This run uses the IHP SG13G2 PDK with a modified .lib file. The gates' delay, capacitance and power values were changed, so the results differ from those of the original IHP SG13G2. The other PDK files (.lef, .gds, wire RC) are unchanged.

`src/rtl/synth_pkg.sv`:
```
// Shared constants for the voice allocator: widths, state encoding and the
// retrigger gap derived from the synthesis clock and the audio sample rate.
package synth_pkg;

  localparam int NVOICES_DEF = 3;
  localparam int NOTE_W      = 7;
  localparam int FREQ_W      = 16;

  // One 48 kHz sample period at 24.576 MHz is 512 clocks.
  localparam int CLK_HZ         = 24_576_000;
  localparam int SAMPLE_HZ      = 48_000;
  localparam int RETRIG_GAP_DEF = CLK_HZ / SAMPLE_HZ;

  localparam logic [1:0] ST_IDLE   = 2'd0;
  localparam logic [1:0] ST_LOOKUP = 2'd1;
  localparam logic [1:0] ST_APPLY  = 2'd2;
  localparam logic [1:0] ST_GAP    = 2'd3;

  typedef struct packed {
    logic              on;
    logic [NOTE_W-1:0] note;
    logic [FREQ_W-1:0] freq;
  } event_t;

endpackage

```
`src/rtl/voice_alloc_if.sv`:
```
// Note-event handshake between a MIDI front end and the voice allocator.
interface voice_alloc_if;
  import synth_pkg::*;

  logic              ev_valid;
  logic              ev_ready;
  logic              ev_on;
  logic [NOTE_W-1:0] ev_note;
  logic [FREQ_W-1:0] ev_freq;

  modport master (output ev_valid, output ev_on, output ev_note, output ev_freq,
                  input ev_ready);
  modport slave  (input ev_valid, input ev_on, input ev_note, input ev_freq,
                  output ev_ready);

endinterface

```
`src/rtl/voice_lru.sv`:
```
// Least-recently-assigned tracking: touching a voice makes it rank 0 and ages
// every voice that was more recent than it, so ranks stay a permutation.
module voice_lru
  import synth_pkg::*;
#(
  parameter int NVOICES = NVOICES_DEF,
  localparam int IW = (NVOICES > 1) ? $clog2(NVOICES) : 1
) (
  input  logic                 clk24,
  input  logic                 rst,
  input  logic                 touch,
  input  logic [IW-1:0]        touch_idx,
  output logic [NVOICES*IW-1:0] ranks
);

  logic [IW-1:0] rank_q [NVOICES];
  logic [IW-1:0] old_rank;

  assign old_rank = rank_q[touch_idx];

  always_ff @(posedge clk24) begin
    if (rst) begin
      for (int i = 0; i < NVOICES; i++) rank_q[i] <= IW'(i);
    end else if (touch) begin
      for (int i = 0; i < NVOICES; i++) begin
        if (IW'(i) == touch_idx)
          rank_q[i] <= '0;
        else if (rank_q[i] < old_rank)
          rank_q[i] <= rank_q[i] + IW'(1);
      end
    end
  end

  for (genvar g = 0; g < NVOICES; g++) begin : g_ranks
    assign ranks[g*IW +: IW] = rank_q[g];
  end

endmodule

```
`src/rtl/voice_alloc.sv`:
```
// Polyphonic voice allocator: maps note-on/off events onto NVOICES gates with
// retrigger, free-voice and LRU-steal policies, plus a forced gate-low gap.
module voice_alloc
  import synth_pkg::*;
#(
  parameter int NVOICES    = NVOICES_DEF,
  parameter int RETRIG_GAP = RETRIG_GAP_DEF
) (
  input  logic                      clk24,
  input  logic                      rst,
  voice_alloc_if.slave              ev,
  input  logic                      all_off,
  output logic [NVOICES-1:0]        trig,
  output logic [NVOICES*FREQ_W-1:0] freq,
  output logic                      busy
);

  localparam int IW = (NVOICES > 1) ? $clog2(NVOICES) : 1;
  localparam int GW = $clog2(RETRIG_GAP + 1);

  logic [1:0]        state;
  event_t            cap;
  logic [NOTE_W-1:0] note_q [NVOICES];
  logic [FREQ_W-1:0] freq_q [NVOICES];
  logic [NVOICES-1:0] gate;
  logic [IW-1:0]     sel_idx;
  logic              sel_gated;
  logic              sel_hit;
  logic [GW-1:0]     gap_cnt;

  logic [NVOICES*IW-1:0] ranks;
  logic              lru_touch;

  logic              match_found;
  logic [IW-1:0]     match_idx;
  logic              free_found;
  logic [IW-1:0]     free_idx;
  logic [IW-1:0]     oldest_idx;

  assign ev.ev_ready = (state == ST_IDLE) && !rst && !all_off;
  assign busy        = (state != ST_IDLE) && !rst;
  assign trig        = gate;
  assign lru_touch   = (state == ST_APPLY) && cap.on && !all_off && !rst;

  for (genvar g = 0; g < NVOICES; g++) begin : g_freq
    assign freq[g*FREQ_W +: FREQ_W] = freq_q[g];
  end

  // Scanning downwards lets the lowest matching index win.
  always_comb begin
    match_found = 1'b0;
    match_idx   = '0;
    free_found  = 1'b0;
    free_idx    = '0;
    oldest_idx  = '0;
    for (int i = NVOICES - 1; i >= 0; i--) begin
      if (gate[i] && (note_q[i] == cap.note)) begin
        match_found = 1'b1;
        match_idx   = IW'(i);
      end
      if (!gate[i]) begin
        free_found = 1'b1;
        free_idx   = IW'(i);
      end
      if (ranks[i*IW +: IW] == IW'(NVOICES - 1)) oldest_idx = IW'(i);
    end
  end

  always_ff @(posedge clk24) begin
    if (rst) begin
      state     <= ST_IDLE;
      cap       <= '0;
      gate      <= '0;
      sel_idx   <= '0;
      sel_gated <= 1'b0;
      sel_hit   <= 1'b0;
      gap_cnt   <= '0;
      for (int i = 0; i < NVOICES; i++) begin
        note_q[i] <= '0;
        freq_q[i] <= '0;
      end
    end else if (all_off) begin
      state   <= ST_IDLE;
      gate    <= '0;
      gap_cnt <= '0;
    end else begin
      case (state)
        ST_IDLE: begin
          if (ev.ev_valid) begin
            cap   <= '{on: ev.ev_on, note: ev.ev_note, freq: ev.ev_freq};
            state <= ST_LOOKUP;
          end
        end
        ST_LOOKUP: begin
          sel_hit <= match_found;
          if (!cap.on || match_found) begin
            sel_idx   <= match_idx;
            sel_gated <= 1'b1;
          end else if (free_found) begin
            sel_idx   <= free_idx;
            sel_gated <= 1'b0;
          end else begin
            sel_idx   <= oldest_idx;
            sel_gated <= 1'b1;
          end
          state <= ST_APPLY;
        end
        ST_APPLY: begin
          state <= ST_IDLE;
          if (cap.on) begin
            note_q[sel_idx] <= cap.note;
            freq_q[sel_idx] <= cap.freq;
            if (sel_gated) begin
              gate[sel_idx] <= 1'b0;
              gap_cnt       <= GW'(RETRIG_GAP);
              state         <= ST_GAP;
            end else begin
              gate[sel_idx] <= 1'b1;
            end
          end else if (sel_hit) begin
            gate[sel_idx] <= 1'b0;
          end
        end
        ST_GAP: begin
          // Counter holds the number of gate-low cycles still owed.
          if (gap_cnt <= GW'(1)) begin
            gate[sel_idx] <= 1'b1;
            gap_cnt       <= '0;
            state         <= ST_IDLE;
          end else begin
            gap_cnt <= gap_cnt - GW'(1);
          end
        end
        default: state <= ST_IDLE;
      endcase
    end
  end

  voice_lru #(.NVOICES(NVOICES)) u_lru (
    .clk24     (clk24),
    .rst       (rst),
    .touch     (lru_touch),
    .touch_idx (sel_idx),
    .ranks     (ranks)
  );

endmodule

```
`src/flat_wrapper.sv`:
```
// flat-port wrapper written by rule: the top's interface ports become plain ports
module voice_alloc_flat import synth_pkg::*;
#(
  parameter int NVOICES    = NVOICES_DEF,
  parameter int RETRIG_GAP = RETRIG_GAP_DEF
)
  (clk24, rst, all_off, trig, freq, busy, ev_ev_valid, ev_ev_on, ev_ev_note, ev_ev_freq, ev_ev_ready);
  voice_alloc_if ev_i ();
  input  logic clk24;
  input  logic rst;
  input  logic all_off;
  output logic [NVOICES-1:0] trig;
  output logic [NVOICES*FREQ_W-1:0] freq;
  output logic busy;
  input wire logic [$bits(ev_i.ev_valid)-1:0] ev_ev_valid;
  input wire logic [$bits(ev_i.ev_on)-1:0] ev_ev_on;
  input wire logic [$bits(ev_i.ev_note)-1:0] ev_ev_note;
  input wire logic [$bits(ev_i.ev_freq)-1:0] ev_ev_freq;
  output wire logic [$bits(ev_i.ev_ready)-1:0] ev_ev_ready;
  assign ev_i.ev_valid = ev_ev_valid;
  assign ev_i.ev_on = ev_ev_on;
  assign ev_i.ev_note = ev_ev_note;
  assign ev_i.ev_freq = ev_ev_freq;
  assign ev_ev_ready = ev_i.ev_ready;
  voice_alloc #(.NVOICES(NVOICES), .RETRIG_GAP(RETRIG_GAP)) u_core (.clk24(clk24), .rst(rst), .ev(ev_i), .all_off(all_off), .trig(trig), .freq(freq), .busy(busy));
endmodule
```
`config.mk`:
```
export PLATFORM = ihp-sg13g2
export DESIGN_NAME = voice_alloc_flat
export DESIGN_NICKNAME = d
export VERILOG_FILES = /design/src/rtl/synth_pkg.sv /design/src/rtl/voice_alloc_if.sv /design/src/rtl/voice_lru.sv /design/src/rtl/voice_alloc.sv /design/src/flat_wrapper.sv
export SDC_FILE = /design/constraint.sdc
export NUM_CORES = 1
export LEC_CHECK = 0
export ABC_AREA = 1
export ABC_CLOCK_PERIOD_IN_PS = 2400
export BUFFER_PORTS_ARGS = -buffer_cell sg13g2_buf_2
export CORE_UTILIZATION = 39
export DETAILED_ROUTE_END_ITERATION = 6
export LIB_FILES = /design/modified/sg13g2_stdcell_typ_1p20V_25C.lib
export SLEW_MARGIN = 0
export SYNTH_ARGS = -nofsm -noshare
export SYNTH_HDL_FRONTEND = slang
export SYNTH_SLANG_ARGS = --single-unit
```
`constraint.sdc`:
```
create_clock -name clk24 -period 2.4 [get_ports clk24]
set_clock_uncertainty 0.2 [all_clocks]
set_input_delay 0.6 -clock clk24 [delete_from_list [all_inputs] [get_ports clk24]]
set_output_delay 0.6 -clock clk24 [all_outputs]
set_load 0.02 [all_outputs]
```
`ihp-sg13g2_excerpts/config.mk`:
```
# Some lines of ihp-sg13g2/config.mk
# A value set with ?= is a default, which the design's own settings replace.
export DONT_USE_CELLS += \
sg13g2_lgcp_1 \
sg13g2_sighold \
sg13g2_slgcp_1 \
sg13g2_dfrbp_2
export IO_PLACER_V ?= Metal2
export IO_PLACER_H ?= Metal3
export CORE_MARGIN ?= 17.5
export PLACE_DENSITY ?= 0.65
export MIN_ROUTING_LAYER    ?= Metal2
export MAX_ROUTING_LAYER    ?= Metal5
```
`ihp-sg13g2_excerpts/tech.lef`:
```
# Some lines of ihp-sg13g2/lef/sg13g2_tech.lef
LAYER Metal1
  TYPE ROUTING ;
  DIRECTION HORIZONTAL ;
  PITCH 0.42 ;
  WIDTH 0.16 ;
END Metal1
LAYER Metal2
  TYPE ROUTING ;
  DIRECTION VERTICAL ;
  PITCH 0.48 ;
  WIDTH 0.20 ;
END Metal2
LAYER Metal3
  TYPE ROUTING ;
  DIRECTION HORIZONTAL ;
  PITCH 0.42 ;
  WIDTH 0.20 ;
END Metal3
LAYER Metal4
  TYPE ROUTING ;
  DIRECTION VERTICAL ;
  PITCH 0.48 ;
  WIDTH 0.20 ;
END Metal4
LAYER Metal5
  TYPE ROUTING ;
  DIRECTION HORIZONTAL ;
  PITCH 0.42 ;
  WIDTH 0.20 ;
END Metal5
# Some lines of ihp-sg13g2/lef/sg13g2_stdcell.lef
SITE CoreSite
  CLASS CORE ;
  SIZE 0.48 BY 3.78 ;
END CoreSite
```
`ihp-sg13g2_excerpts/setRC.tcl`:
```
# Some lines of ihp-sg13g2/setRC.tcl
# Resistance in kohm and capacitance in pF, per um of wire. Final timing uses extracted values instead.
set_layer_rc -layer Metal2 -resistance 2.53519E-03 -capacitance 1.69121E-04
set_layer_rc -layer Metal3 -resistance 1.54329E-03 -capacitance 1.82832E-04
set_layer_rc -layer Metal4 -resistance 6.31424E-04 -capacitance 1.66454E-04
set_layer_rc -layer Metal5 -resistance 6.84051E-04 -capacitance 8.57431E-05
set_wire_rc -signal -resistance 2.07259E-03 -capacitance 1.73072E-04
set_wire_rc -clock -resistance 2.48603E-03 -capacitance 1.44812E-04
```
`ihp-sg13g2_excerpts/modified/cells.lib`:
```
/* modified .lib (not the original values) */
/* Excerpt of the modified library that the flow read. Cells: for some kinds of gate, the type with
   the most total area after synthesis of the first run. It also covers part of the worst setup path
   after synthesis of the first run. Some of that path's arcs have their delay table, with only the
   index points near the path's slews and loads. The other tables are samples, cut to their first
   index points. Other cells, attributes and tables are omitted. */
/* /design/modified/sg13g2_stdcell_typ_1p20V_25C.lib (modified) */
library (sg13g2_stdcell_typ_1p20V_25C) {
  delay_model : table_lookup;
  capacitive_load_unit (1,pf);
  leakage_power_unit : "1pW";
  time_unit : "1ns";
  voltage_unit : "1V";
  nom_voltage : 1.2;
  power_lut_template (POWER_7x7ds1) {
    variable_1 : input_transition_time;
    variable_2 : total_output_net_capacitance;
  }
  lu_table_template (TIMING_DELAY_7x7ds1) {
    variable_1 : input_net_transition;
    variable_2 : total_output_net_capacitance;
  }
  power_lut_template (passive_POWER_7x1ds1) {
    variable_1 : input_transition_time;
  }
  cell (sg13g2_a21oi_1) {
    area : 9.072;
    cell_leakage_power : 139.662;
    pin (Y) {
      direction : "output";
      function : "!((A1*A2)+B1)";
      timing () {
        related_pin : "A1";
        timing_sense : negative_unate;
        timing_type : combinational;
        cell_rise (TIMING_DELAY_7x7ds1) {
          index_1 ("0.0186, 0.0966, 0.174");
          index_2 ("0.001, 0.0234");
          values ( \
            "0.0342444, 0.130453", \
            "0.0530329, 0.154148", \
            "0.0633177, 0.17407" \
          );
        }
      }
    }
    pin (A1) {
      direction : "input";
      capacitance : 0.00298378;
    }
    pin (A2) {
      direction : "input";
      capacitance : 0.003019;
    }
    pin (B1) {
      direction : "input";
      capacitance : 0.00284951;
    }
  }
  cell (sg13g2_and2_1) {
    area : 9.072;
    cell_leakage_power : 213.296;
    pin (X) {
      direction : "output";
      function : "(A*B)";
      timing () {
        related_pin : "A";
        timing_sense : positive_unate;
        timing_type : combinational;
        cell_rise (TIMING_DELAY_7x7ds1) {
          index_1 ("0.0186, 0.0966");
          index_2 ("0.001, 0.0234");
          values ( \
            "0.0477342, 0.097259", \
            "0.0709108, 0.121136" \
          );
        }
      }
    }
    pin (A) {
      direction : "input";
      capacitance : 0.00241543;
    }
    pin (B) {
      direction : "input";
      capacitance : 0.00240931;
    }
  }
  cell (sg13g2_buf_8) {
    area : 23.5872;
    cell_leakage_power : 685.763;
    pin (X) {
      direction : "output";
      function : "A";
      timing () {
        related_pin : "A";
        timing_sense : positive_unate;
        timing_type : combinational;
        cell_fall (TIMING_DELAY_7x7ds1) {
          index_1 ("0.0186, 0.0966");
          index_2 ("0.001, 0.1872, 0.312");
          values ( \
            "0.0693449, 0.141442, 0.180732", \
            "0.110218, 0.183646, 0.223002" \
          );
        }
      }
    }
    pin (A) {
      direction : "input";
      capacitance : 0.00839446;
    }
  }
  cell (sg13g2_dfrbpq_1) {
    area : 48.9888;
    cell_leakage_power : 566.673;
    pin (Q) {
      direction : "output";
      function : "IQ";
      timing () {
        related_pin : "CLK";
        timing_sense : non_unate;
        timing_type : rising_edge;
        cell_rise (TIMING_DELAY_7x7ds1) {
          index_1 ("0.0186, 0.0966, 0.174");
          index_2 ("0.001, 0.0234");
          values ( \
            "0.0890978, 0.126287", \
            "0.110513, 0.14803", \
            "0.125145, 0.162593" \
          );
        }
      }
    }
    pin (CLK) {
      direction : "input";
      capacitance : 0.00246502;
      internal_power () {
        rise_power (passive_POWER_7x1ds1) {
          index_1 ("0.0186, 0.0966, 0.174");
          values ( \
            "0.00729089, 0.00703593, 0.00705335" \
          );
        }
      }
    }
    pin (D) {
      direction : "input";
      capacitance : 0.00126346;
    }
    pin (RESET_B) {
      direction : "input";
      capacitance : 0.00452713;
    }
    ff (IQ,IQN) {
      clear : "RESET_B'";
      clocked_on : "CLK";
      next_state : "D";
    }
  }
  cell (sg13g2_inv_1) {
    area : 5.4432;
    cell_leakage_power : 68.0435;
    pin (Y) {
      direction : "output";
      function : "!(A)";
      timing () {
        related_pin : "A";
        timing_sense : negative_unate;
        timing_type : combinational;
        cell_rise (TIMING_DELAY_7x7ds1) {
          index_1 ("0.0186, 0.0966");
          index_2 ("0.001, 0.0234");
          values ( \
            "0.0135727, 0.056032", \
            "0.02629, 0.0840701" \
          );
        }
      }
    }
    pin (A) {
      direction : "input";
      capacitance : 0.00312552;
    }
  }
  cell (sg13g2_nand2_1) {
    area : 7.2576;
    cell_leakage_power : 103.994;
    pin (Y) {
      direction : "output";
      function : "!(A*B)";
      internal_power () {
        related_pin : "B";
        rise_power (POWER_7x7ds1) {
          index_1 ("0.0186, 0.0966");
          index_2 ("0.001, 0.0234");
          values ( \
            "0.00118925, 0.0012792", \
            "0.00109625, 0.00119621" \
          );
        }
      }
    }
    pin (A) {
      direction : "input";
      capacitance : 0.00222217;
    }
    pin (B) {
      direction : "input";
      capacitance : 0.00229315;
    }
  }
  cell (sg13g2_nand2_2) {
    area : 10.8864;
    pin (Y) {
      direction : "output";
      function : "!(A*B)";
      timing () {
        related_pin : "A";
        timing_sense : negative_unate;
        timing_type : combinational;
        cell_fall (TIMING_DELAY_7x7ds1) {
          index_1 ("0.0186, 0.0966");
          index_2 ("0.001, 0.0468");
          values ( \
            "0.0210968, 0.0976501", \
            "0.0369848, 0.129113" \
          );
        }
      }
    }
    pin (A) {
      direction : "input";
      capacitance : 0.00430555;
    }
    pin (B) {
      direction : "input";
      capacitance : 0.00439911;
    }
  }
  cell (sg13g2_nor2_1) {
    area : 7.2576;
    cell_leakage_power : 138.482;
    pin (Y) {
      direction : "output";
      function : "!(A+B)";
      timing () {
        related_pin : "B";
        timing_sense : negative_unate;
        timing_type : combinational;
        cell_rise (TIMING_DELAY_7x7ds1) {
          index_1 ("0.0186, 0.0966");
          index_2 ("0.001, 0.0234");
          values ( \
            "0.0212662, 0.10073", \
            "0.034991, 0.121913" \
          );
        }
      }
    }
    pin (A) {
      direction : "input";
      capacitance : 0.00334475;
    }
    pin (B) {
      direction : "input";
      capacitance : 0.00321097;
    }
  }
  cell (sg13g2_nor2_2) {
    area : 10.8864;
    pin (Y) {
      direction : "output";
      function : "!(A+B)";
      timing () {
        related_pin : "B";
        timing_sense : negative_unate;
        timing_type : combinational;
        cell_rise (TIMING_DELAY_7x7ds1) {
          index_1 ("0.0186, 0.0966, 0.174");
          index_2 ("0.0234, 0.039");
          values ( \
            "0.0595903, 0.086985", \
            "0.0799452, 0.107955", \
            "0.0969678, 0.127455" \
          );
        }
      }
    }
    pin (A) {
      direction : "input";
      capacitance : 0.00638365;
    }
    pin (B) {
      direction : "input";
      capacitance : 0.00616475;
    }
  }
  cell (sg13g2_o21ai_1) {
    area : 9.072;
    cell_leakage_power : 176.03;
    pin (Y) {
      direction : "output";
      function : "!((A1+A2)*B1)";
      timing () {
        related_pin : "A1";
        timing_sense : negative_unate;
        timing_type : combinational;
        cell_rise (TIMING_DELAY_7x7ds1) {
          index_1 ("0.0186, 0.0966");
          index_2 ("0.001, 0.0234, 0.039");
          values ( \
            "0.0387681, 0.129704, 0.191971", \
            "0.055302, 0.148499, 0.21093" \
          );
        }
      }
      internal_power () {
        related_pin : "B1";
        rise_power (POWER_7x7ds1) {
          index_1 ("0.0186, 0.0966");
          index_2 ("0.001, 0.0234, 0.039");
          values ( \
            "0.00112199, 0.00146223, 0.00145718", \
            "0.00102038, 0.00130586, 0.00133168" \
          );
        }
      }
    }
    pin (A1) {
      direction : "input";
      capacitance : 0.00293325;
    }
    pin (A2) {
      direction : "input";
      capacitance : 0.00290632;
    }
    pin (B1) {
      direction : "input";
      capacitance : 0.00279238;
    }
  }
  cell (sg13g2_tiehi) {
    area : 7.2576;
    cell_leakage_power : 65.034;
    pin (L_HI) {
      direction : "output";
      function : "1";
    }
  }
  cell (sg13g2_xnor2_1) {
    area : 14.5152;
    cell_leakage_power : 223.982;
    pin (Y) {
      direction : "output";
      function : "!(A^B)";
      timing () {
        related_pin : "A";
        timing_sense : non_unate;
        timing_type : combinational;
        cell_rise (TIMING_DELAY_7x7ds1) {
          index_1 ("0.0186, 0.0966");
          index_2 ("0.001, 0.0234, 0.039");
          values ( \
            "0.0391652, 0.134219, 0.19897", \
            "0.0589952, 0.15738, 0.222393" \
          );
        }
      }
    }
    pin (A) {
      direction : "input";
      capacitance : 0.00432878;
    }
    pin (B) {
      direction : "input";
      capacitance : 0.003918;
    }
  }
}
```
# results with the modified .lib
== Yosys cells after proc, flatten, opt, wreduce, memory -nomap -nowiden ==
Memories as Yosys holds them, arrays and structs flattened. A register that Yosys moved wholly into a read port is not among the register bits.
Index checks and enable logic that the tools add are counted.
Storage, ports and cells
  flip-flop bits (word level): 43
  memory bits (writable): 75
  logic and storage cells: 157
  memories kept: 3
Memories
  u_core.freq_q: words 3, width 16, rd ports 3, clocked after Yosys merged registers in 0, write ports 3, line voice_alloc.sv:24  | logic [FREQ_W-1:0] freq_q [NVOICES];
  u_core.note_q: words 3, width 7, rd ports 3, clocked after Yosys merged registers in 0, write ports 3, line voice_alloc.sv:23  | logic [NOTE_W-1:0] note_q [NVOICES];
  u_core.u_lru.rank_q: words 3, width 2, rd ports 4, clocked after Yosys merged registers in 1, write ports 3, line voice_lru.sv:16  | logic [IW-1:0] rank_q [NVOICES];
Cells by class
  add/subtract/negate cells: 4
  order comparisons: 6
  equal/unequal tests: 16
  muxes and demuxes: 83
  bitwise operators: 10
  reduce and logical (&&, ||, !) cells: 26
Operator list (count)
  $mux 2: 25
  $mux 1: 45
  $mux 10: 3
  $eq 7x7->1: 3
  $pmux 10 s2: 1
  $mux 16: 1
  $reduce_or 16->1: 1
  $mux 3: 4
  $eq 2x2->1 const B: 5
  $le 10x1->1 const B: 1
  $logic_and 1x1->1: 10
  $sub 10x1->10 const B: 1
  $reduce_and 3->1: 3
  $pmux 2 s4: 1
  $mux 7: 1
  $reduce_or 7->1: 1
  $add 2x1->2 const B: 3
  $lt 2x2->1: 3
  $ne 2x1->1 const B: 3
  $or 1x1->1: 6
  $pmux 3 s2: 1
  $logic_not 2->1: 2
  $reduce_and 2->1: 2
  $reduce_bool 2->1: 2
  other kinds (15): 17

== Longest topological paths before layout ==
Gate-level depths: netlist of the first run.
  word-level depth: 9
  gate-level depth with buffers: 11
  depth with buffers taken out: 10

== By module ==
Synthesis of the first run repeated with hierarchy kept, for this count alone.
Unflattened totals
  cell total of the unflattened synthesis: 630
  area total of the unflattened synthesis: 10220.5 µm²
Modules (own cells, without submodules)
  voice_alloc: instances 1, cells an instance 550, area each 9336.9 µm²
  voice_lru: instances 1, cells an instance 80, area each 883.6 µm²

== Worst setup path before layout of the first run ==
Ideal clock, no wire load.
  path kind: input to output
  from: in rst
  to: out ev_ev_ready
  arrival time: 0.885 ns
  data required time: 1.600 ns
  path slack: 0.715 ns
  stages on the path: 4
  cell sequence: buf_8 -> nor2_2 -> nand2_2 -> nor2_1
On the way
  cells in the longest elaborated chain, start to end: 3
Ends and longest elaborated chain
  start, declared: line flat_wrapper.sv:10  | input logic rst;
  $logic_not 1->1: line voice_alloc.sv:40  | assign ev.ev_ready = (state == ST_IDLE) && !rst && !all_off;
  $logic_and 1x1->1 (2 in a row): line voice_alloc.sv:40
  end, declared: line flat_wrapper.sv:19  | output wire logic [$bits(ev_i.ev_ready)-1:0] ev_ev_ready;
Every way passes these cells.

== Worst setup path in the final report of the first run ==
Same ends and word-level chain as after synthesis.

== Cells and area after synthesis of the first run, for the excerpt's cell types ==
Instances and area
  dfrbpq_1: count 120, total area 5878.7 µm²
  o21ai_1: count 122, total area 1106.8 µm²
  nand2_1: count 96, total area 696.7 µm²
  nor2_1: count 60, total area 435.5 µm²
  buf_8: count 17, total area 401.0 µm²
  a21oi_1: count 38, total area 344.7 µm²
  inv_1: count 58, total area 315.7 µm²
  xnor2_1: count 11, total area 159.7 µm²
  nor2_2: count 11, total area 119.8 µm²
  nand2_2: count 3, total area 32.7 µm²
  and2_1: count 1, total area 9.1 µm²
  tiehi: count 1, total area 7.3 µm²
  types not in the excerpt (13): count 69, total area 674.8 µm²
  all cells: count 607, total area 10182.3 µm²

== Worst setup path after synthesis of the first run, arc by arc ==
Ideal clock, no wire load.
Launch
  path kind: input to output
  arrival at the input port: 0.6000 ns
Arcs
  buf_8: pins A -> X, transitions fall -> fall, slew at the input 0.0000 ns, load capacitance 0.0318 pF, cell delay 0.0714 ns
  nor2_2: pins B -> Y, transitions fall -> rise, slew at the input 0.0295 ns, load capacitance 0.0248 pF, cell delay 0.0649 ns
  nand2_2: pins A -> Y, transitions rise -> fall, slew at the input 0.0716 ns, load capacitance 0.0122 pF, cell delay 0.0533 ns
  nor2_1: pins B -> Y, transitions fall -> rise, slew at the input 0.0432 ns, load capacitance 0.0200 pF, cell delay 0.0950 ns
At the end point
  arrival time: 0.8846 ns
  data required time: 1.6000 ns
  path slack: 0.7154 ns

# results with the modified .lib
==> results of run 1 <==
[stage by stage]
stage | power, uW | util
2_1_floorplan | 1940 | -
6_report | 4560 | 0.586
3_5_place_dp | 1980 | 0.449
5_1_grt | 4720 | 0.586
3_3_place_gp | 1980 | 0.449
4_1_cts | 4570 | 0.586
[state kept, by name, summed over array words and instances, names as in the netlist, named ones only]
| signal | count |
|---|---|
| u_core.cap | 24 |
| u_core.freq_q | 48 |
| u_core.gap_cnt | 10 |
| u_core.note_q | 21 |
| u_core.sel_gated | 1 |
| u_core.sel_hit | 1 |
| u_core.sel_idx | 2 |
| u_core.state | 2 |
| u_core.trig | 3 |
| u_core.u_lru.rank_q | 6 |
[worst max-delay path, cell delays in order]
cell and delay [ns]:
buf_2 0.12, nor2_2 0.10, nand2_2 0.07, nor2_1 0.04
buf_2 0.11
[routing by layer]
| layer | up-vias | wire [um] | track usage |
|---|---|---|---|
| Metal5 | - | 0 | 0 |
| Metal4 | 0 | 443 | 0.000573 |
| Metal3 | 88 | 9350 | 0.120 |
| Metal2 | 2287 | 12800 | 0.213 |
| Metal1 | 2709 | - | - |
[worst paths after layout]
kind / end / from / slack, ns / depth (start not counted)
worst max-delay path: ev_ev_ready / rst / 0.57 / 5
worst min-delay path: u_core.freq_q[1][6] / u_core.cap[6] / -0.003 / 2
worst max register to register: u_core.freq_q[0][3] / u_core.cap[23] / 0.81 / 12
worst min register to register: u_core.freq_q[1][6] / u_core.cap[6] / -0.003 / 2
[final cells by class]
type / instances / area [um2] / area share
tie cells: 120 / 871 / 0.0581
clock buffers: 57 / 1580 / 0.105
inverters: 62 / 345 / 0.0230
repair buffers: 227 / 2860 / 0.191
flip-flops and latches: 120 / 5880 / 0.392
multi-input cells: 397 / 3460 / 0.231
[report_power, final]
part	total (uW)	switching [uW]	internal, uW
Sequential	1830	14.3	1810
Clock	2580	764	1810
Combinational	153	109	43.9
Total	4560	887	3670
[cell families (layout without fill, tap and decap cells)]
family / count (synthesis) / after routing / share of synthesized area
compound gates: 163 / 163 / 0.146
xor+xnor: 17 / 17 / 0.0242
buf+inv: 89 / 346 / 0.0820
flops: 120 / 120 / 0.577
other cells: 1 / 120 / 0.000713
simple gates: 217 / 217 / 0.170
[layout by cell type, fill, tap and decap left out, drive strengths merged]
master / count
a21oi: 38
a22oi: 3
and2: 1
buf: 167
dfrbpq: 120
dlygate4sd3: 117
inv: 62
nand2: 99
nand2b: 1
nand3: 12
nand3b: 3
nor2: 71
nor2b: 12
nor3: 17
nor4: 1
o21ai: 122
tiehi: 120
xnor2: 11
xor2: 6
[Yosys cell counts, drive strengths merged]
| cell type | number |
|---|---|
| a21oi | 38 |
| a22oi | 3 |
| and2 | 1 |
| buf | 27 |
| dfrbpq | 120 |
| inv | 62 |
| nand2 | 99 |
| nand2b | 1 |
| nand3 | 12 |
| nand3b | 3 |
| nor2 | 71 |
| nor2b | 12 |
| nor3 | 17 |
| nor4 | 1 |
| o21ai | 122 |
| tiehi | 1 |
| xnor2 | 11 |
| xor2 | 6 |
[timing repair]
| action | CTS | global route |
|---|---|---|
| setup buffers | 0 | 0 |
| setup endpoints to repair | 0 | 0 |
| hold buffers | 117 | 0 |
| endpoints found under the hold margin | 84 | 0 |
==> results.md, run 1 <==
* TritonRoute pass-1 iters at 4
* Dpl cell area at approximately 12000 um2
* Initial Utilization at 0.398
* VDD IR-drop max at 3.33 mV
* F_max at 547 MHz
* Num CTS Buffers at 49
* Top post-synthesis cells by area: dfrbpq_1 58%, o21ai_1 11%, nand2_1 6.8%
* Tap cells at 0
* Initial antenna violation count at 0
* Worst slack, placed at ~0.57 ns
* Worst-path fanout max at 8
* Yosys top cell by area: dfrbpq_1
* Tot GR Track Use at 0.0808
* # port buffers at 80
* GPL Wtd Cong at 0.465
* Core area at approximately 26000 um2
* Seq/Total Area, Yosys at 0.577
* Drt wl/cell at ~23 um
* Cells after Synth at 607
* Endpoints failing setup at 0
* CTS Sinks at 120
* CTS Buffer Depth at 3
* Std cell rows at 42
* DRC Markers at 0
* Share of layout cells above drive strength 1 at 0.161
* Top cell type's share of synthesized area at 0.577
* Least-Margin Pin Slew at 0.218 ns
* Mapped Area at 10200 um2
* Max capacitance violation total at 0
* Fin nets at between 1000 and 1500
* Final worst setup slack at roughly 0.57 ns
* Clk Latency, worst-skew pair at 0.41 ns
* DR vias at roughly 5100
* Outcome: finished, violations left
* Final cycle utilization of the critical path at 0.762
* Worst setup EP type: output pin
* Synth unique cells at 25
* Die Ht at 197 um
* Hold Worst Slack at -0.00336 ns
* DRT iter0 DRCs at 246
* Full die area at 38600 um2
* CTS tree: done
* Ant diodes at 0
* Setup repair after global routing missed its margin: no
* Crit Path Class: in2out
* Leakage power at 0.877 uW
* Element type at the critical path start: input port
* Resized Gates After CTS at 0
* Final wirelength at 22600 um
* Final Non-Filler Cells at 983
* Crit path required time at 1.60 ns
* First-pass GRT wire length at roughly 36000 um
* CTS root buf: buf_8
* Clock slew at reported path FFs at 0.02 ns
* Remaining Overflow, GRT at 0
* Number of max-fanout violations in the final report at 1
* Slew Limit Fails at 0
* Antenna Violating Nets Remaining at 0
* HPWL Detailed at 14500 um
* Syn_area_per_cell at 16.8 um2
* Largest net degree at the start of global routing at 17
* Ys Warns at 2
* Final Instance Area at between 10000 and 15000 um2
* Fill count at 1330
* Hold/Removal Path Class: reg2reg
* Pwr/cell area at 304 nW/um2
* Yosys reg bits at 120
* H-tree depth at 5
* Top Ports at 81
* Failing checks: hold timing, fanout limit
* Cells after DPL at 809
* Final setup TNS at 0 ns
* Vias in the first global route at 5344
* WP data arrival at 1.03 ns
* Final Hold Viols at 4
* Slew HR at 0.913
* DR vias/cell at 5.17
* Period minus WS final at about 1.8 ns
* Area growth syn-to-layout at 47.3%
* Die X at 197 um
(Power assumes the default switching activity.)
==> run 2: changes to the inputs <==
ABC_CLOCK_PERIOD_IN_PS = 1600   (was 2400)
clock period = 1.6 ns   (was 2.4 ns; I/O delays follow)
# results with the modified .lib
==> run 2 against run 1 <==
  * The run still ends with hold timing, fanout limit unresolved
  * Critical path depth increased by 2
  * Critical endpoint is now u_core.cap[12]
  * Combinational power grew 78%
  * First-iteration DRC count rose by 22%
  * Register-to-register slack worse by 0.66 ns
  * Global-route usage is 0.17 points higher
  * Largest power group unchanged
  * Clock power up 51%
  * Highest routed layer unchanged
  * Final area is 3.4% higher
  * Sequential share of layout area fell by 1.3 points
  * Wire length rose by 4.0%
  * Cell count rose by 3.5%
==> results.md, run 2 (synthesis results as in run 1) <==
* Outcome: finished, violations left
* Failing checks: hold timing, fanout limit
* Pwr/cell area at approximately 450 nW/um2
* Core area at 25600 um2
* DRC Markers at 0
* Final cycle utilization of the critical path at 0.905
* HPWL Detailed at 14500 um
* Metal3 GRT Util at 0.120
* Final Hold Viols at 2
* Worst reg2reg path depth at 7
* Gate power share at 0.039
* Hold EP: u_core.freq_q[1][13]
* Hold Worst Slack at -0.00193 ns
* GR peak layer: Metal2
* DRT iter0 DRCs at 301
* Full die area at a little under 40000 um2
* Reg2reg end: u_core.cap[12]
* Vias in the first global route at around 5400
* Slew Limit Fails at 0
* Switching power share of the total at 0.198
* Sequential power share at 0.397
* Slew HR at 0.912
* Hold/Removal Path Class: reg2reg
* Final worst setup slack at 0.152 ns
* Clock slew at reported path FFs at roughly 0.030 ns
* CTS tree: done
* Die Ht at 197 um
* Share of layout cells above drive strength 1 at 0.154
* Number of flip-flops in the largest register at 48
* Area growth syn-to-layout at 52.3%
* Endpoints failing setup at 0
* Fin nets at 1039
* F_max at between 600 and 700 MHz
* # port buffers at 80
* Period minus WS final at approximately 1.4 ns
* First-pass GRT wire length at 36600 um
* Commonest cells after routing, fill and taps aside: 146 x dlygate4sd3_1, 122 x o21ai_1, 120 x dfrbpq_1, 120 x tiehi, 96 x nand2_1
* FF-to-FF setup slack at roughly 0.15 ns
* RR Startpoint: u_core.state[1]
* Clk Latency, worst-skew pair at 0.41 ns
* Final wirelength at 23500 um
* Post-CTS Setup Inserts at 0
* DR vias/cell at 5.13
* Std cell rows at 42
* Largest net degree at the start of global routing at 17
* Final setup TNS at 0 ns
* Worst setup EP type: flop
* Drt wl/cell at 23.1 um
* Ant diodes at 0
* VDD IR-drop max at 6.52 mV
* DR vias at approximately 5200
* Worst hold path startpoint: u_core.cap[13]
* CTS Sinks at 120
* Worst slack, placed at between 0.2 and 0.25 ns
* Die X at just under 200 um
* Antenna Violating Nets Remaining at 0
* Initial antenna violation count at 0
* Least-Margin Pin Slew at 0.220 ns
* Top reg by flops: u_core.freq_q
* Setup repair after global routing missed its margin: no
* Crit path required time at between 1.5 and 2 ns
* WP data arrival at ~1.6 ns
* Int Pwr at 5540 uW
* Worst-path fanout max at 8
* Num CTS Buffers at 49
* CTS root buf: buf_8
* P_sw at ~1400 uW
* TritonRoute pass-1 iters at 4
* Number of max-fanout violations in the final report at 1
* Element type at the critical path start: flop
* H-tree depth at 5
* Tot GR Track Use at 0.0825
* Initial Utilization at 0.398
* Commonest non-fill, non-tap cell in the layout: dlygate4sd3_1
* Leakage power at 0.858 uW
* Tap cells at 0
* Top Ports at 81
* Remaining Overflow, GRT at 0
* CTS Buffer Depth at 3
* Clock power share at 0.564
* Max capacitance violation total at 0
* Metal2 Track Usage GR at 0.220
* Hold path depth at 2
* Crit Path Class: reg2reg
* Metal4 usage at 0.00103
* GPL Wtd Cong at 0.468
* Biggest regs: u_core.freq_q (48), u_core.cap (24), u_core.note_q (21)
run 2: changes by cell type in the layout (fill, tap and decap cells not counted):
cell / before / now
dlygate4sd3_1: 117 / 146
buf_1: 28 / 34
buf_2: 89 / 88
run 2: per-layer routing:
| metal | up-vias | wire length (um) |
|---|---|---|
| Metal1 | 2780 | - |
| Metal2 | 2333 | 13300 |
| Metal3 | 102 | 9280 |
| Metal4 | 0 | 920 |
| Metal5 | - | 0 |
run 2: metrics by stage:
| stage | power (uW) | area, um2 | std cells | utilization | hold slack [ns] |
|---|---|---|---|---|---|
| 5_1_grt | 7130 | 15500 | 1017 | 0.606 | 0.00799 |
| 6_report | 6910 | 15500 | 1017 | 0.606 | -0.00193 |
| 3_3_place_gp | 2970 | 11500 | 814 | 0.451 | -0.0441 |
| 3_5_place_dp | 2980 | 11500 | 814 | 0.451 | -0.0424 |
| 4_1_cts | 6890 | 15500 | 1017 | 0.606 | 0.0000717 |
| 2_1_floorplan | 2920 | 11000 | 726 | - | -0.0491 |
run 2: how the worst max path moves through the flow:
stage,from,endpoint,cells after the start
floorplan,rst,ev_ev_ready,4
global placement,rst,ev_ev_ready,5
finish,u_core.state[1],u_core.cap[12],7
detailed placement,rst,u_core.note_q[0][0],10
CTS,u_core.state[1],u_core.cap[12],7
global route,u_core.state[1],u_core.cap[12],7
run 2: final cells by class:
| type | instances | area, um2 |
|---|---|---|
| fill | 1274 | 10100 |
| multi-input combinational | 397 | 3460 |
| inverter | 62 | 345 |
| clock buffer | 57 | 1580 |
| timing repair buffer | 261 | 3370 |
| tie | 120 | 871 |
| sequential | 120 | 5880 |
run 2: repair_timing:
| action | 4_1_cts | 5_1_grt |
|---|---|---|
| hold endpoints to repair | 108 | 0 |
| endpoints found under the setup margin | 0 | 0 |
| resized for setup | 0 | 0 |
| hold buffers | 146 | 0 |
run 2: worst max-delay path: stages (launching register included):
cell           delay (ns)
dfrbpq_1             0.13
nor2_1               0.07
nand3b_1             0.13
buf_4                0.16
buf_1                0.17
o21ai_1              0.08
a21oi_1              0.03
dlygate4sd3_1        0.42
run 2: power by group through the flow:
stage / Combinational (uW) / Sequential [uW] / Clock, uW
2_1_floorplan: 161 / 2760 / 0
3_3_place_gp: 210 / 2760 / 0
3_5_place_dp: 212 / 2760 / 0
4_1_cts: 261 / 2740 / 3890
5_1_grt: 309 / 2740 / 4080
6_report: 273 / 2740 / 3890
==> run 3: changes to the inputs <==
CORE_UTILIZATION = 45   (was 39)
PLACE_DENSITY = 0.69   (was not set)
# results with the modified .lib
==> run 3 against run 2 <==
  * The flow still finishes with violations (hold timing, fanout limit)
  * Utilization up 9.5 points
  * Worst hold slack worse by 0.0014 ns
  * Clock-buffer cell count unchanged
  * Critical path depth unchanged
  * Largest cell class unchanged
  * Non-clock buffer count up 1
  * Sequential cell count unchanged
  * Highest routed layer unchanged
==> results.md, run 3 (synthesis results as in run 1) <==
* CTS root buf: buf_8
* Remaining Overflow, GRT at 0
* Total chip power at between 6000 and 7000 uW
* Top reg by flops: u_core.freq_q
* H-tree depth at 5
* Gate power share at 0.040
* Antenna Violating Nets Remaining at 0
* Commonest non-fill, non-tap cell in the layout: dlygate4sd3_1
* Number of flip-flops in the largest register at 48
* VDD IR-drop max at 4.45 mV
* Vias in the first global route at 5440
* Slew HR at 0.905
* Biggest regs: u_core.freq_q (48), u_core.cap (24), u_core.note_q (21)
* Worst-path fanout max at 8
* Final Instance Area at 15500 um2
* Share of layout cells above drive strength 1 at 0.155
* DR vias at 5435
* Worst setup EP type: flop
* Tap cells at 0
* GPL Wtd Cong at 0.515
* Clock slew at reported path FFs at 0.02 ns
* Element type at the critical path start: flop
* Commonest cells after routing, fill and taps aside: 142 x dlygate4sd3_1, 122 x o21ai_1, 120 x dfrbpq_1, 120 x tiehi, 96 x nand2_1
* Crit Path Class: reg2reg
* Dpl cell area at approximately 12000 um2
* DR vias/cell at 5.34
* Die X at 185 um
* Leakage power at 0.621 uW
* HPWL Detailed at 14800 um
* Final setup TNS at 0 ns
* Top Ports at 81
* # port buffers at 80
* Register Area at 5880 um2
* Final Core Density at 0.701
* Hold/Removal Path Class: reg2reg
* Crit path required time at 1.73 ns
* Fill count at 954
* Num CTS Buffers at 49
* Switching power share of the total at 0.194
* Final wirelength at ~24000 um
* Std cell rows at 39
* Area growth syn-to-layout at 51.9%
* Drt wl/cell at 23.2 um
* Endpoints failing setup at 0
* Largest net degree at the start of global routing at 17
* DRC Markers at 0
* Final Hold Viols at 2
* F_max at approximately 670 MHz
* Hold Worst Slack at -0.00330 ns
* CP startpoint: u_core.state[1]
* P_sw at 1340 uW
* Number of max-fanout violations in the final report at 1
* RR Startpoint: u_core.state[1]
* Setup repair after global routing missed its margin: no
* Failing checks: hold timing, fanout limit
* Slew Limit Fails at 0
* Int Pwr at about 5500 uW
* Clk Latency, worst-skew pair at 0.41 ns
* Fin nets at 1040
* TritonRoute pass-1 iters at 5
* Full die area at 34400 um2
* Die Ht at ~190 um
* Sequential power share at 0.399
* Pwr/cell area at 445 nW/um2
* Final cycle utilization of the critical path at 0.934
* CTS Sinks at 120
* WP data arrival at 1.63 ns
* CTS Buffer Depth at 3
* CTS tree: done
* Post-CTS Setup Inserts at 0
* First-pass GRT wire length at 36900 um
* Area of the multi-input gates at roughly 3500 um2
* Initial antenna violation count at 0
* Initial Utilization at 0.461
* Clock power share at 0.561
* Ant diodes at 0
* DRT iter0 DRCs at around 290
* Worst hold path startpoint: u_core.sel_hit
* Tot GR Track Use at 0.0943
* Period minus WS final at about 1.5 ns
* Core area at 22100 um2
* Least-Margin Pin Slew at 0.239 ns
* Outcome: finished, violations left
* Max capacitance violation total at 0
run 3: changes by cell type in the layout (fill, tap and decap cells not counted), sizes merged:
cell and delta:
buf +5, dlygate4sd3 -4
run 3: routing by layer:
layer   wire, um  up-vias  global-route usage
Metal1         -     2785                   -
Metal2     13200     2469               0.255
Metal3      9290      181               0.132
Metal4      1210        0             0.00457
Metal5         0        -                   0
run 3: cell type report:
class                      count  share of cell area
multi-input combinational    397               0.224
inverter                      62              0.0223
tie                          120              0.0563
timing repair buffer         262               0.216
clock buffer                  57               0.102
sequential                   120               0.380
run 3: per-stage QoR:
step           hold slack, ns  instances  setup slack, ns
6_report             -0.00330       1018            0.106
5_1_grt               0.00964       1018          0.00593
4_1_cts              0.000244       1018            0.145
3_5_place_dp          -0.0413        819            0.177
3_3_place_gp          -0.0446        819            0.186
2_1_floorplan         -0.0491        726            0.315
run 3: critical path: stages, from the launching register on:
cell,delay (ns)
dfrbpq_1,0.13
nor2_1,0.07
nand3b_1,0.10
buf_2,0.19
buf_1,0.20
o21ai_1,0.07
a21oi_1,0.03
dlygate4sd3_1,0.42
run 3: power groups by stage:
stage | Clock [uW] | Sequential, uW | Combinational [uW]
detailed placement | 0 | 2760 | 211
global route | 4040 | 2750 | 311
global placement | 0 | 2760 | 206
finish | 3860 | 2740 | 276
CTS | 3860 | 2740 | 262
floorplan | 0 | 2760 | 161
run 3: path summary, 6_finish.rpt:
kind,to,slack [ns],cells past startpoint
setup / recovery,u_core.cap[8],0.11,7
hold / removal,u_core.sel_hit,-0.003,2
setup reg to reg,u_core.cap[8],0.11,7
hold reg to reg,u_core.sel_hit,-0.003,2
run 3: repair_timing:
item                                    in CTS  in global routing
hold buffers                               142                  0
endpoints found under the hold margin      108                  0
endpoints found under the setup margin       0                  0
gates resized for setup                      0                  0
